<file path="src/rtl/bidir_bus_ctrl.sv">
// Half-duplex tristate bus sequencer: arbitrates a write port and a read port
// onto a shared IO buffer, inserting turnaround gaps before driving the pins.
module bidir_bus_ctrl #(
  parameter int DATA_WIDTH = 8,
  parameter int TURN_CYC   = 2,
  parameter int WR_CYC     = 1,
  parameter int RD_CYC     = 2
) (
  input  logic                  sys_clk,
  input  logic                  sys_rst_n,
  input  logic                  wr_valid,
  input  logic [DATA_WIDTH-1:0] wr_data,
  output logic                  wr_ready,
  input  logic                  rd_req,
  output logic                  rd_ack,
  output logic [DATA_WIDTH-1:0] rd_data,
  output logic                  rd_valid,
  output logic                  bus_dir,
  output logic [DATA_WIDTH-1:0] bus_dout,
  input  logic [DATA_WIDTH-1:0] bus_din,
  output logic                  busy
);

  typedef enum logic [1:0] {IDLE, W_TURN, W_DRIVE, R_WAIT} state_e;
  typedef enum logic {GRANT_WRITE, GRANT_READ} grant_e;
  typedef enum logic {OP_WRITE, OP_READ} op_e;

  // Counters hold "cycles remaining minus one", so a state exits when it reads zero.
  localparam logic [7:0] TURN_LD = 8'(TURN_CYC - 1);
  localparam logic [7:0] WR_LD   = 8'(WR_CYC - 1);
  localparam logic [7:0] RD_LD   = 8'(RD_CYC - 1);

  state_e                state_q, state_d;
  logic [7:0]            cnt_q, cnt_d;
  grant_e                last_grant_q, last_grant_d;
  op_e                   last_op_q, last_op_d;
  logic [DATA_WIDTH-1:0] wdata_q, wdata_d;
  logic                  bus_dir_q, bus_dir_d;
  logic [DATA_WIDTH-1:0] bus_dout_q, bus_dout_d;
  logic [DATA_WIDTH-1:0] rd_data_q, rd_data_d;
  logic                  rd_valid_q, rd_valid_d;
  logic                  wr_accept, rd_accept;

  // On a tie the requester that did not win last time gets the bus.
  assign wr_accept = (state_q == IDLE) && wr_valid && (!rd_req || last_grant_q == GRANT_READ);
  assign rd_accept = (state_q == IDLE) && rd_req && (!wr_valid || last_grant_q == GRANT_WRITE);

  always_comb begin
    state_d      = state_q;
    cnt_d        = cnt_q;
    last_grant_d = last_grant_q;
    last_op_d    = last_op_q;
    wdata_d      = wdata_q;
    rd_data_d    = rd_data_q;
    rd_valid_d   = 1'b0;

    case (state_q)
      IDLE: begin
        if (wr_accept) begin
          wdata_d      = wr_data;
          last_grant_d = GRANT_WRITE;
          last_op_d    = OP_WRITE;
          if (last_op_q == OP_WRITE) begin
            state_d = W_DRIVE;
            cnt_d   = WR_LD;
          end else begin
            state_d = W_TURN;
            cnt_d   = TURN_LD;
          end
        end else if (rd_accept) begin
          last_grant_d = GRANT_READ;
          last_op_d    = OP_READ;
          state_d      = R_WAIT;
          cnt_d        = RD_LD;
        end
      end
      W_TURN: begin
        if (cnt_q == 8'd0) begin
          state_d = W_DRIVE;
          cnt_d   = WR_LD;
        end else begin
          cnt_d = cnt_q - 8'd1;
        end
      end
      W_DRIVE: begin
        if (cnt_q == 8'd0) begin
          state_d = IDLE;
          cnt_d   = 8'd0;
        end else begin
          cnt_d = cnt_q - 8'd1;
        end
      end
      R_WAIT: begin
        if (cnt_q == 8'd0) begin
          state_d    = IDLE;
          cnt_d      = 8'd0;
          rd_data_d  = bus_din;
          rd_valid_d = 1'b1;
        end else begin
          cnt_d = cnt_q - 8'd1;
        end
      end
      default: begin
        state_d = IDLE;
        cnt_d   = 8'd0;
      end
    endcase

    // Pin controls are registered from the next state so they line up with it.
    bus_dir_d  = (state_d != W_DRIVE);
    bus_dout_d = (state_d == W_DRIVE) ? wdata_d : bus_dout_q;
  end

  always_ff @(posedge sys_clk or negedge sys_rst_n) begin
    if (!sys_rst_n) begin
      state_q      <= IDLE;
      cnt_q        <= 8'd0;
      last_grant_q <= GRANT_WRITE;
      last_op_q    <= OP_READ;
      wdata_q      <= '0;
      bus_dir_q    <= 1'b1;
      bus_dout_q   <= '0;
      rd_data_q    <= '0;
      rd_valid_q   <= 1'b0;
    end else begin
      state_q      <= state_d;
      cnt_q        <= cnt_d;
      last_grant_q <= last_grant_d;
      last_op_q    <= last_op_d;
      wdata_q      <= wdata_d;
      bus_dir_q    <= bus_dir_d;
      bus_dout_q   <= bus_dout_d;
      rd_data_q    <= rd_data_d;
      rd_valid_q   <= rd_valid_d;
    end
  end

  assign wr_ready = wr_accept;
  assign rd_ack   = rd_accept;
  assign rd_data  = rd_data_q;
  assign rd_valid = rd_valid_q;
  assign bus_dir  = bus_dir_q;
  assign bus_dout = bus_dout_q;
  assign busy     = (state_q != IDLE);

endmodule
</file>
<file path="config.mk">
export PLATFORM = asap7
export DESIGN_NAME = bidir_bus_ctrl
export DESIGN_NICKNAME = d
export VERILOG_FILES = /design/src/rtl/bidir_bus_ctrl.sv
export SDC_FILE = /design/constraint.sdc
export NUM_CORES = 1
export LEC_CHECK = 0
export ABC_AREA = 1
export BUFFER_PORTS_ARGS = -buffer_cell BUFx4_ASAP7_75t_R
export CORE_ASPECT_RATIO = 2
export CORE_MARGIN = 1.5
export CORE_UTILIZATION = 35
export CORNER = BC
export CTS_CLUSTER_DIAMETER = 25
export DETAILED_ROUTE_END_ITERATION = 6
export SLEW_MARGIN = 0
export SYNTH_ARGS = -nofsm -noshare
export SYNTH_HDL_FRONTEND = slang
export SYNTH_SLANG_ARGS = --single-unit
</file>
<file path="constraint.sdc">
# times in ps, capacitances in fF
create_clock -name sys_clk -period 430 [get_ports sys_clk]
set_input_delay 43 -clock sys_clk [delete_from_list [all_inputs] [get_ports sys_clk]]
set_output_delay 43 -clock sys_clk [all_outputs]
set_load 2 [all_outputs]
</file>
==> results.json, run 1 <==
{
  "status": "completed",
  "drt-vias-per-instance": 4.98,
  "clk_latency_ps": 41,
  "ys_ff_latch": 38,
  "clockRootBuffer": "BUFx4",
  "leakagePower_nw": 22.0,
  "dieArea_um2": 151,
  "stdcell_count": 362,
  "routedWlPerCell_um": 1.46,
  "n_antenna_cell": 0,
  "cp.arrival_ps": 200,
  "reg2reg_to": "bus_dout[5]$_DFFE_PN0P_",
  "pwr-share-seq_pct": 45.0,
  "vias": 1803,
  "grt_max_degree": 39,
  "clock_power_share_pct": 48.3,
  "place_inst": 354,
  "ir_worst_vdd_mv": 1.31,
  "nFillCells": 418,
  "areaGrowthSynthToFinish_pct": 30.4,
  "grt_use_total_pct": 4.64,
  "fin_skew_ps": 1.95,
  "die_h_um": 15.9,
  "cts_tree": "built",
  "worst_pin_slew_ps": 97.0,
  "hold_path_class": "in -> async",
  "maxCapViolCount": 0,
  "final-hold-violation-count": 0,
  "synth_area_um2": 29.2,
  "startpoint_type": "flop",
  "period_share_pct": 56.6,
  "slew-limit-headroom_pct": 69.7,
  "p_int_mw": 0.157,
  "cp-end-kind": "output port",
  "drc_errors": 0,
  "r2r_start": "cnt_q[1]$_DFFE_PN0P_",
  "max_stage_delay_ps": 64,
  "core.rowCount": 47,
  "switching_share_pct": 25.0,
  "layout_setup_ws_ps": 187,
  "drt-initial-drc-count": 20,
  "dp_hpwl_um": 421,
  "clockBufferDepth": 2,
  "gp_congestion": 0.494,
  "postCtsHoldBufs": 0,
  "crit_slowest_cell": "DFFASRHQNx1",
  "core-area_um2": 81.5,
  "critPathRequiredTime_ps": 387,
  "r2r_setup_slack_ps": 195,
  "cts_setup_buffers": 0,
  "pwr-share-comb_pct": 6.7,
  "h-tree-depth": 2,
  "cts_resized": 0,
  "layout_commonest_cell": "BUFx4",
  "io_pins": 41,
  "syn_area_per_cell_um2": 0.157,
  "setup_tns_ps": 0,
  "dr.pass1.iters": 4,
  "synth.distinct_cells": 25,
  "gr-total-overflow": 0,
  "layout_common_cells": "45 x BUFx4, 38 x DFFASRHQNx1, 38 x TIEHIx1, 29 x INVx1, 18 x AO21x1",
  "crit_end": "wr_ready",
  "initial_core_util_pct": 35.8,
  "ys_seq_area_share_pct": 49.3,
  "drive_gt1_share_pct": 28.7,
  "crit_chain": "NAND3x2 -> NOR2x2 -> BUFx4",
  "grt_pass1_vias": 1815,
  "finalNetCount": 287,
  "drv_slew": 0,
  "ys_warn_count": 1,
  "clk_pin_slew_ps": 17,
  "power_density_mw_per_mm2": 5480,
  "fp.dieW_um": 9.46,
  "layout_min_cycle_time_ps": 243,
  "path_max_fanout": 17,
  "numCtsBuffers": 5,
  "grt_setup_unrepaired": "no",
  "startpoint": "state_q[0]$_DFF_PN0_",
  "max_freq_mhz": 4110,
  "syn_inst": 186,
  "power.switching_mw": 0.0521,
  "numPortBuffers": 40,
  "wirelength_um": 527,
  "ant_nets": 0,
  "rr_worst_depth": 7,
  "place_ws_ps": 196,
  "finalSetupViolCount": 0,
  "grt_pass1_wl_um": 862,
  "critPathKind": "reg -> out",
  "clock_sinks": 38,
  "post-route-util_pct": 46.7
}
## power groups by stage
| stage | Sequential, mW | Clock (mW) | Combinational, mW |
|---|---|---|---|
| after floorplan | 0.0967 | 0 | 0.00436 |
| after global placement | 0.0967 | 0 | 0.0139 |
| after detailed placement | 0.0967 | 0 | 0.0140 |
| after CTS | 0.0940 | 0.102 | 0.0140 |
| after global routing | 0.0938 | 0.107 | 0.0148 |
| final | 0.0940 | 0.101 | 0.0140 |
## Yosys cell counts
library cell  count  area (µm²)
AOI21x1           5       0.583
BUFx12f           1       0.262
AO21x1           18        1.57
NOR2x1           11       0.962
OAI22x1           5       0.729
NAND3x2           1       0.292
OA21x2            3       0.306
NOR2x2            4       0.583
NOR3x1            1       0.160
NAND2x2          10        1.46
XOR2x2            2       0.321
INVx2             4       0.233
AND3x1           10       0.875
XNOR2x2           1       0.160
AO32x1            2       0.233
INVx8             1       0.146
NAND2x1          11       0.962
AND2x4            1       0.146
AND2x2            2       0.175
OAI21x1          15        1.75
DFFASRHQNx1      38        14.4
BUFx6f            2       0.292
NAND3x1           8        1.28
INVx1            29        1.27
TIEHIx1           1      0.0437
## kinds of logic (layout without fill, tap and decap cells)
kind of cell | after synthesis | after routing | share of synthesized area [%]
DFF | 38 | 38 | 49.3
xor gates and xnor gates | 3 | 3 | 1.65
AOI/OAI and AO/OA | 48 | 48 | 17.7
other | 1 | 38 | 0.150
buffers and inverters | 37 | 82 | 7.54
and+or+nand+nor | 59 | 59 | 23.6
## metal layers
metal | global-route usage (%) | wire length, µm
M2 | 7.75 | 166
M3 | 10.6 | 290
M4 | 1.91 | 32
M5 | 2.24 | 38
M6 | 0 | 0
M7 | 0 | 0
## sequential cells by signal, indices dropped and copies added (netlist names)
signal / flops
bus_dout: 8
cnt_q: 8
rd_data: 8
wdata_q: 8
state_q: 2
bus_dir: 1
last_grant_q: 1
last_op_q: 1
rd_valid: 1
## area by class of cell
class	count	area, µm²	share of cell area [%]
clock buffers	8	0.991	2.60
inverters	34	1.65	4.33
multi-input cells	110	12.6	33.0
flip-flops and latches	38	14.4	37.8
well taps	94	2.74	7.20
tie cells	38	1.66	4.36
repair buffers	40	4.08	10.7
## worst min path at each step
stage | endpoint | slack, ps | start | depth (start not counted)
2_1_floorplan | bus_dir$_DFF_PN1_ | 17 | sys_rst_n | 0
3_3_place_gp | cnt_q[7]$_DFFE_PN0P_ | 39 | cnt_q[7]$_DFFE_PN0P_ | 1
3_5_place_dp | cnt_q[7]$_DFFE_PN0P_ | 39 | cnt_q[7]$_DFFE_PN0P_ | 1
4_1_cts | rd_valid$_DFF_PN0_ | 13 | sys_rst_n | 1
5_1_grt | rd_valid$_DFF_PN0_ | 11 | sys_rst_n | 1
6_report | rd_valid$_DFF_PN0_ | 11 | sys_rst_n | 1
## per-stage QoR
step	power [mW]	hold slack, ps	area (µm²)
4_1_cts	0.210	12.8	38.1
3_3_place_gp	0.111	39.2	37.1
6_report	0.209	11.3	38.1
3_5_place_dp	0.111	39.2	37.1
5_1_grt	0.215	10.8	38.1
2_1_floorplan	0.101	17.2	30.8
## worst max-delay path: cells and delay by family, from the launching register on
kind / cells / cell delay (ps)
DFF: 1 / 64
buffers and inverters: 1 / 32
and+or+nand+nor: 2 / 59
Note: power is estimated with default switching activity, not from simulation.
==> run 2, diff against run 1 <==
--- a/config.mk
+++ b/config.mk
@@ -5,7 +5,7 @@
 export SDC_FILE = /design/constraint.sdc
 export NUM_CORES = 1
 export LEC_CHECK = 0
-export ABC_AREA = 1
+export ABC_AREA = 0
 export BUFFER_PORTS_ARGS = -buffer_cell BUFx4_ASAP7_75t_R
 export CORE_ASPECT_RATIO = 2
 export CORE_MARGIN = 1.5
==> constraint.sdc (replaced) <==
# times in ps, capacitances in fF
create_clock -name sys_clk -period 200 [get_ports sys_clk]
set_input_delay 20 -clock sys_clk [delete_from_list [all_inputs] [get_ports sys_clk]]
set_output_delay 20 -clock sys_clk [all_outputs]
set_load 2 [all_outputs]
==> results.json, run 2 <==
{
  "p_total_mw": 1.68,
  "ys_ff_latch": 38,
  "syn_inst": 174,
  "drt-vias-per-instance": 5.17,
  "holdWs_ps": -0.626,
  "dieArea_um2": 147,
  "routedWlPerCell_um": 1.52,
  "hold_path_class": "in -> async",
  "leakagePower_nw": 17.7,
  "grt_pass1_wl_um": 913,
  "synth_area_um2": 28.2,
  "synth_commonest_cells": "38 x DFFASRHQNx1, 33 x INVx1, 21 x OA21x2",
  "io_pins": 41,
  "async_flop_share_pct": 100,
  "layout_commonest_cell": "BUFx4",
  "drv_slew": 0,
  "ir_worst_vdd_mv": 7.08,
  "wirelength_um": 562,
  "core.rowCount": 46,
  "gp_congestion": 0.503,
  "clk_latency_ps": 42,
  "synthFlopType": "DFFASRHQNx1",
  "setup_tns_ps": 0,
  "cts_tree": "built",
  "fp.dieW_um": 9.35,
  "multi_input_area_um2": 11.2,
  "ys_seq_area_share_pct": 51.1,
  "maxCapViolCount": 0,
  "yosys.area.top_type": "DFFASRHQNx1",
  "grt_pass1_vias": 1905,
  "slew-limit-headroom_pct": 75.3,
  "violations": "negative hold slack",
  "cp.arrival_ps": 172,
  "clockBufferDepth": 2,
  "place_ws_ps": 14.3,
  "n_antenna_cell": 0,
  "final-hold-violation-count": 2,
  "cp-end-kind": "output port",
  "grt_setup_unrepaired": "no",
  "status": "finished, violations left",
  "nFillCells": 415,
  "path_max_fanout": 7,
  "areaGrowthSynthToFinish_pct": 36.5,
  "dr.pass1.iters": 3,
  "m2_length_um": 173,
  "period_share_pct": 96.2,
  "critPathKind": "reg -> out",
  "worst_pin_slew_ps": 79.0,
  "initial_core_util_pct": 35.9,
  "grt_use_total_pct": 4.95,
  "drc_errors": 0,
  "layout_min_cycle_time_ps": 192,
  "finalSetupViolCount": 0,
  "vias": 1912,
  "gr-total-overflow": 0,
  "wl_m4_um": 37,
  "max_freq_mhz": 5200,
  "critPathRequiredTime_ps": 180,
  "die_h_um": 15.7,
  "yosysTopAreaCellShare_pct": 51.1,
  "clockRootBuffer": "BUFx4",
  "syn_area_per_cell_um2": 0.162,
  "synth_most_common_cell": "DFFASRHQNx1",
  "drt-initial-drc-count": 7,
  "final-seq-area_um2": 14.4,
  "clock_sinks": 38,
  "grt_max_degree": 39,
  "startpoint_type": "flop",
  "numPortBuffers": 40,
  "wl_m3_um": 320,
  "fin_skew_ps": 2.10,
  "finalNetCount": 297,
  "synth.distinct_cells": 26,
  "ys_warn_count": 1,
  "ant_nets": 0,
  "synth_area_leaders": "DFFASRHQNx1 51%, OA21x2 7.6%, AO31x2 7.4%",
  "dp_hpwl_um": 456,
  "drive_gt1_share_pct": 43.9,
  "layout_setup_ws_ps": 7.56,
  "h-tree-depth": 2,
  "layout_common_cells": "45 x BUFx4, 38 x DFFASRHQNx1, 38 x TIEHIx1, 33 x INVx1, 21 x OA21x2",
  "power_density_mw_per_mm2": 43700,
  "numCtsBuffers": 5,
  "clk_pin_slew_ps": 17,
  "core-area_um2": 78.5
}
[run 2: cell count changes in the layout (fill, tap and decap cells not counted), moves of 5 or more]
cell / before / now
NAND2x2: 10 / 3
AO21x2: 0 / 7
NAND3x1: 8 / 0
OA21x2: 3 / 21
AO31x2: 0 / 9
BUFx3: 0 / 11
OAI21x1: 15 / 3
NAND2x1: 11 / 4
NOR2x1: 11 / 6
AND3x1: 10 / 2
BUFx2: 1 / 15
[run 2: timing repair]
action	CTS	global route
endpoints found under the hold margin	51	0
setup buffers	0	2
hold buffers	15	0
endpoints found under the setup margin	0	1
resized for setup	0	1
[run 2: final cells by class]
type	instances	area share, %
Timing Repair Buffer	66	16.0
Clock buffer	6	1.78
Tap cell	92	6.97
Tie cell	38	4.32
Clock inverter	2	0.379
Multi-Input combinational cell	93	29.0
Inverter	35	4.13
Sequential cell	38	37.4
[run 2: metal layers]
metal	up-vias	global-route usage (%)	part of all wire, %
M1	741	-	-
M6	0	0	0
M2	1057	8.36	31
M5	0	2.24	5.3
M7	-	0	0
M3	87	11.6	57
M4	27	1.64	6.6
[run 2: cells by family (layout without fill, tap and decap cells)]
kind of cell / after synthesis / count (layout) / share of synthesized area (%)
XOR/XNOR: 1 / 1 / 0.569
AND/OR/NAND/NOR: 23 / 23 / 9.62
flip-flops: 38 / 38 / 51.1
other: 1 / 38 / 0.155
AO/OA/AOI/OAI: 69 / 69 / 29.4
buffers and inverters: 42 / 109 / 9.20
[run 2: where the power goes]
| group | switching (mW) | internal, mW |
|---|---|---|
| Sequential | 0.0785 | 0.494 |
| Combinational | 0.426 | 0.497 |
| Clock | 0.0980 | 0.0875 |
[run 2: per-stage QoR]
stage | utilization (%) | hold WS (ps) | instance area, µm² | cells
after floorplan | - | -5.79 | 29.8 | 211
after global placement | 46.3 | 34.7 | 36.4 | 345
after detailed placement | 46.3 | 35.0 | 36.4 | 345
after CTS | 48.8 | 1.19 | 38.3 | 368
after global routing | 49.0 | 0.326 | 38.5 | 370
final | 49.0 | -0.626 | 38.5 | 370
[run 2: path summary, 6_finish.rpt]
| kind | startpoint | end | slack [ps] | cells after the start |
|---|---|---|---|---|
| max in group asynchronous | sys_rst_n | last_op_q$_DFFE_PN1P_ | 156 | 2 |
| min in group sys_clk | bus_din[0] | rd_data[0]$_DFFE_PN0P_ | 4 | 4 |
| hold / removal | sys_rst_n | wdata_q[2]$_DFF_PN0_ | -0.6 | 2 |
| setup reg to reg | state_q[1]$_DFF_PN0_ | bus_dout[7]$_DFFE_PN0P_ | 16 | 5 |
| hold reg to reg | cnt_q[7]$_DFFE_PN0P_ | cnt_q[7]$_DFFE_PN0P_ | 38 | 1 |
| setup / recovery | state_q[1]$_DFF_PN0_ | wr_ready | 8 | 4 |
[run 2: critical path, cell delays in order, from the launching register on]
cell         delay [ps]
DFFASRHQNx1          53
AND3x2               29
NAND2x2              15
INVx3                12
BUFx4                20
==> run 3, diff against run 2 <==
--- a/config.mk
+++ b/config.mk
@@ -9,10 +9,11 @@
 export BUFFER_PORTS_ARGS = -buffer_cell BUFx4_ASAP7_75t_R
 export CORE_ASPECT_RATIO = 2
 export CORE_MARGIN = 1.5
-export CORE_UTILIZATION = 35
+export CORE_UTILIZATION = 45
 export CORNER = BC
 export CTS_CLUSTER_DIAMETER = 25
 export DETAILED_ROUTE_END_ITERATION = 6
+export PLACE_DENSITY = 0.71
 export SLEW_MARGIN = 0
 export SYNTH_ARGS = -nofsm -noshare
 export SYNTH_HDL_FRONTEND = slang
==> results.json, run 3 (same netlist as run 2, synthesis figures left out) <==
{
  "status": "completed",
  "setup_tns_ps": 0,
  "cp-end-kind": "output port",
  "fin_area_um2": 38.7,
  "grt_use_total_pct": 5.90,
  "place_inst": 336,
  "rr_worst_depth": 6,
  "crit_end": "wr_ready",
  "wl_m3_um": 329,
  "startpoint": "state_q[1]$_DFF_PN0_",
  "worst-path-buf-inv": 2,
  "critical_path.top_delay_family": "simple AND/OR/NAND/NOR gates",
  "crit_slowest_cell": "DFFASRHQNx1",
  "nFillCells": 336,
  "stdcell_count": 364,
  "worst_pin_slew_ps": 72.8,
  "initial_core_util_pct": 45.8,
  "dp_hpwl_um": 439,
  "grt_pass1_wl_um": 899,
  "layout_common_cells": "45 x BUFx4, 38 x DFFASRHQNx1, 38 x TIEHIx1, 33 x INVx1, 21 x OA21x2",
  "gr-total-overflow": 0,
  "drc_errors": 0,
  "max_stage_delay_ps": 47,
  "drt-initial-drc-count": 45,
  "dr.pass1.iters": 2,
  "r2r_start": "state_q[1]$_DFF_PN0_",
  "die_h_um": 14.2,
  "clockBufferDepth": 2,
  "routedWlPerCell_um": 1.55,
  "m2_length_um": 165,
  "ir_worst_vdd_mv": 21.8,
  "slew-limit-headroom_pct": 77.2,
  "fin_skew_ps": 2.42,
  "multi_input_area_um2": 11.2,
  "cp.depth": 4,
  "hold_path_class": "in -> reg",
  "layout_min_cycle_time_ps": 193,
  "areaGrowthSynthToFinish_pct": 37.3,
  "clockRootBuffer": "BUFx4",
  "h-tree-depth": 2,
  "crit_chain": "AND3x1 -> NAND2x2 -> INVx3 -> BUFx4",
  "maxCapViolCount": 0,
  "core.rowCount": 41,
  "layout_setup_ws_ps": 7.09,
  "vias": 1978,
  "path_max_fanout": 7,
  "r2r_setup_slack_ps": 10,
  "leakagePower_nw": 18.3,
  "n_antenna_cell": 0,
  "clk_latency_ps": 42,
  "holdWs_ps": 3.69,
  "period_share_pct": 96.5,
  "clk_pin_slew_ps": 16,
  "startpoint_type": "flop",
  "final-hold-violation-count": 0,
  "numPortBuffers": 40,
  "numCtsBuffers": 5,
  "critPathRequiredTime_ps": 180,
  "final-seq-area_um2": 14.4,
  "grt_pass1_vias": 1884,
  "cp.arrival_ps": 173,
  "grt_setup_unrepaired": "no",
  "cts_tree": "built",
  "clock_sinks": 38,
  "ant_nets": 0,
  "gp_congestion": 0.537,
  "placed_cell_area_um2": 36.2,
  "power_density_mw_per_mm2": 44700,
  "wl_m4_um": 42,
  "reg2reg_to": "bus_dout[4]$_DFFE_PN0P_",
  "io_pins": 41,
  "cts_resized": 0,
  "core-area_um2": 61.6,
  "layout_commonest_cell": "BUFx4",
  "drive_gt1_share_pct": 44.3,
  "max_freq_mhz": 5180,
  "place_ws_ps": 16.7,
  "wirelength_um": 564,
  "dieArea_um2": 122,
  "drt-vias-per-instance": 5.43,
  "drv_slew": 0,
  "grt_max_degree": 39,
  "fp.dieW_um": 8.60,
  "finalSetupViolCount": 0,
  "critPathKind": "reg -> out",
  "finalNetCount": 301
}
-- run 3: cell types whose count changed in the layout (fill, tap and decap cells not counted), sizes merged --
cell	delta
BUF	+6
INV	-2
-- run 3: what timing repair did --
item | in CTS | in global routing
hold endpoints to repair | 51 | 5
hold buffers | 15 | 1
setup buffers | 4 | 0
endpoints found under the setup margin | 1 | 0
-- run 3: how the worst min path moves through the flow --
stage | start | endpoint | slack [ps] | depth (start not counted)
CTS | sys_rst_n | wdata_q[1]$_DFF_PN0_ | 0.6 | 2
floorplan | sys_rst_n | bus_dir$_DFF_PN1_ | -6 | 0
global route | bus_din[0] | rd_data[0]$_DFFE_PN0P_ | 2 | 4
finish | bus_din[0] | rd_data[0]$_DFFE_PN0P_ | 4 | 4
global placement | sys_rst_n | wdata_q[2]$_DFF_PN0_ | 34 | 1
detailed placement | sys_rst_n | wdata_q[1]$_DFF_PN0_ | 34 | 1
-- run 3: final cells by class --
class                      instances  share of cell area [%]
sequential                        38                    37.2
tap                               82                    6.17
inverter                          35                    4.10
clock buffer                       8                    2.56
tie                               38                    4.29
multi-input combinational         93                    28.8
timing repair buffer              70                    16.9
-- run 3: per-stage QoR --
stage	util (%)	power [mW]
global placement	58.8	1.49
finish	62.9	1.73
CTS	62.8	1.74
global route	62.9	1.79
detailed placement	58.8	1.50
floorplan	-	1.27
-- run 3: report_power, final --
group          internal [mW]  leakage [nW]  switching (mW)  total (mW)
Combinational          0.510          13.1           0.435       0.945
Clock                  0.122         0.805          0.0941       0.216
Sequential             0.494          4.41          0.0752       0.570
-- run 3: worst min-delay path, cell delays in order --
cell	delay, ps
BUFx4	15
INVx1	6
NAND2x1	6
OA21x2	11
-- run 3: metal layers --
layer | GRT usage (%) | part of all wire, %
M2 | 10.1 | 29
M3 | 13.5 | 58
M4 | 2.05 | 7.4
M5 | 2.92 | 5.0
M6 | 0 | 0
M7 | 0 | 0
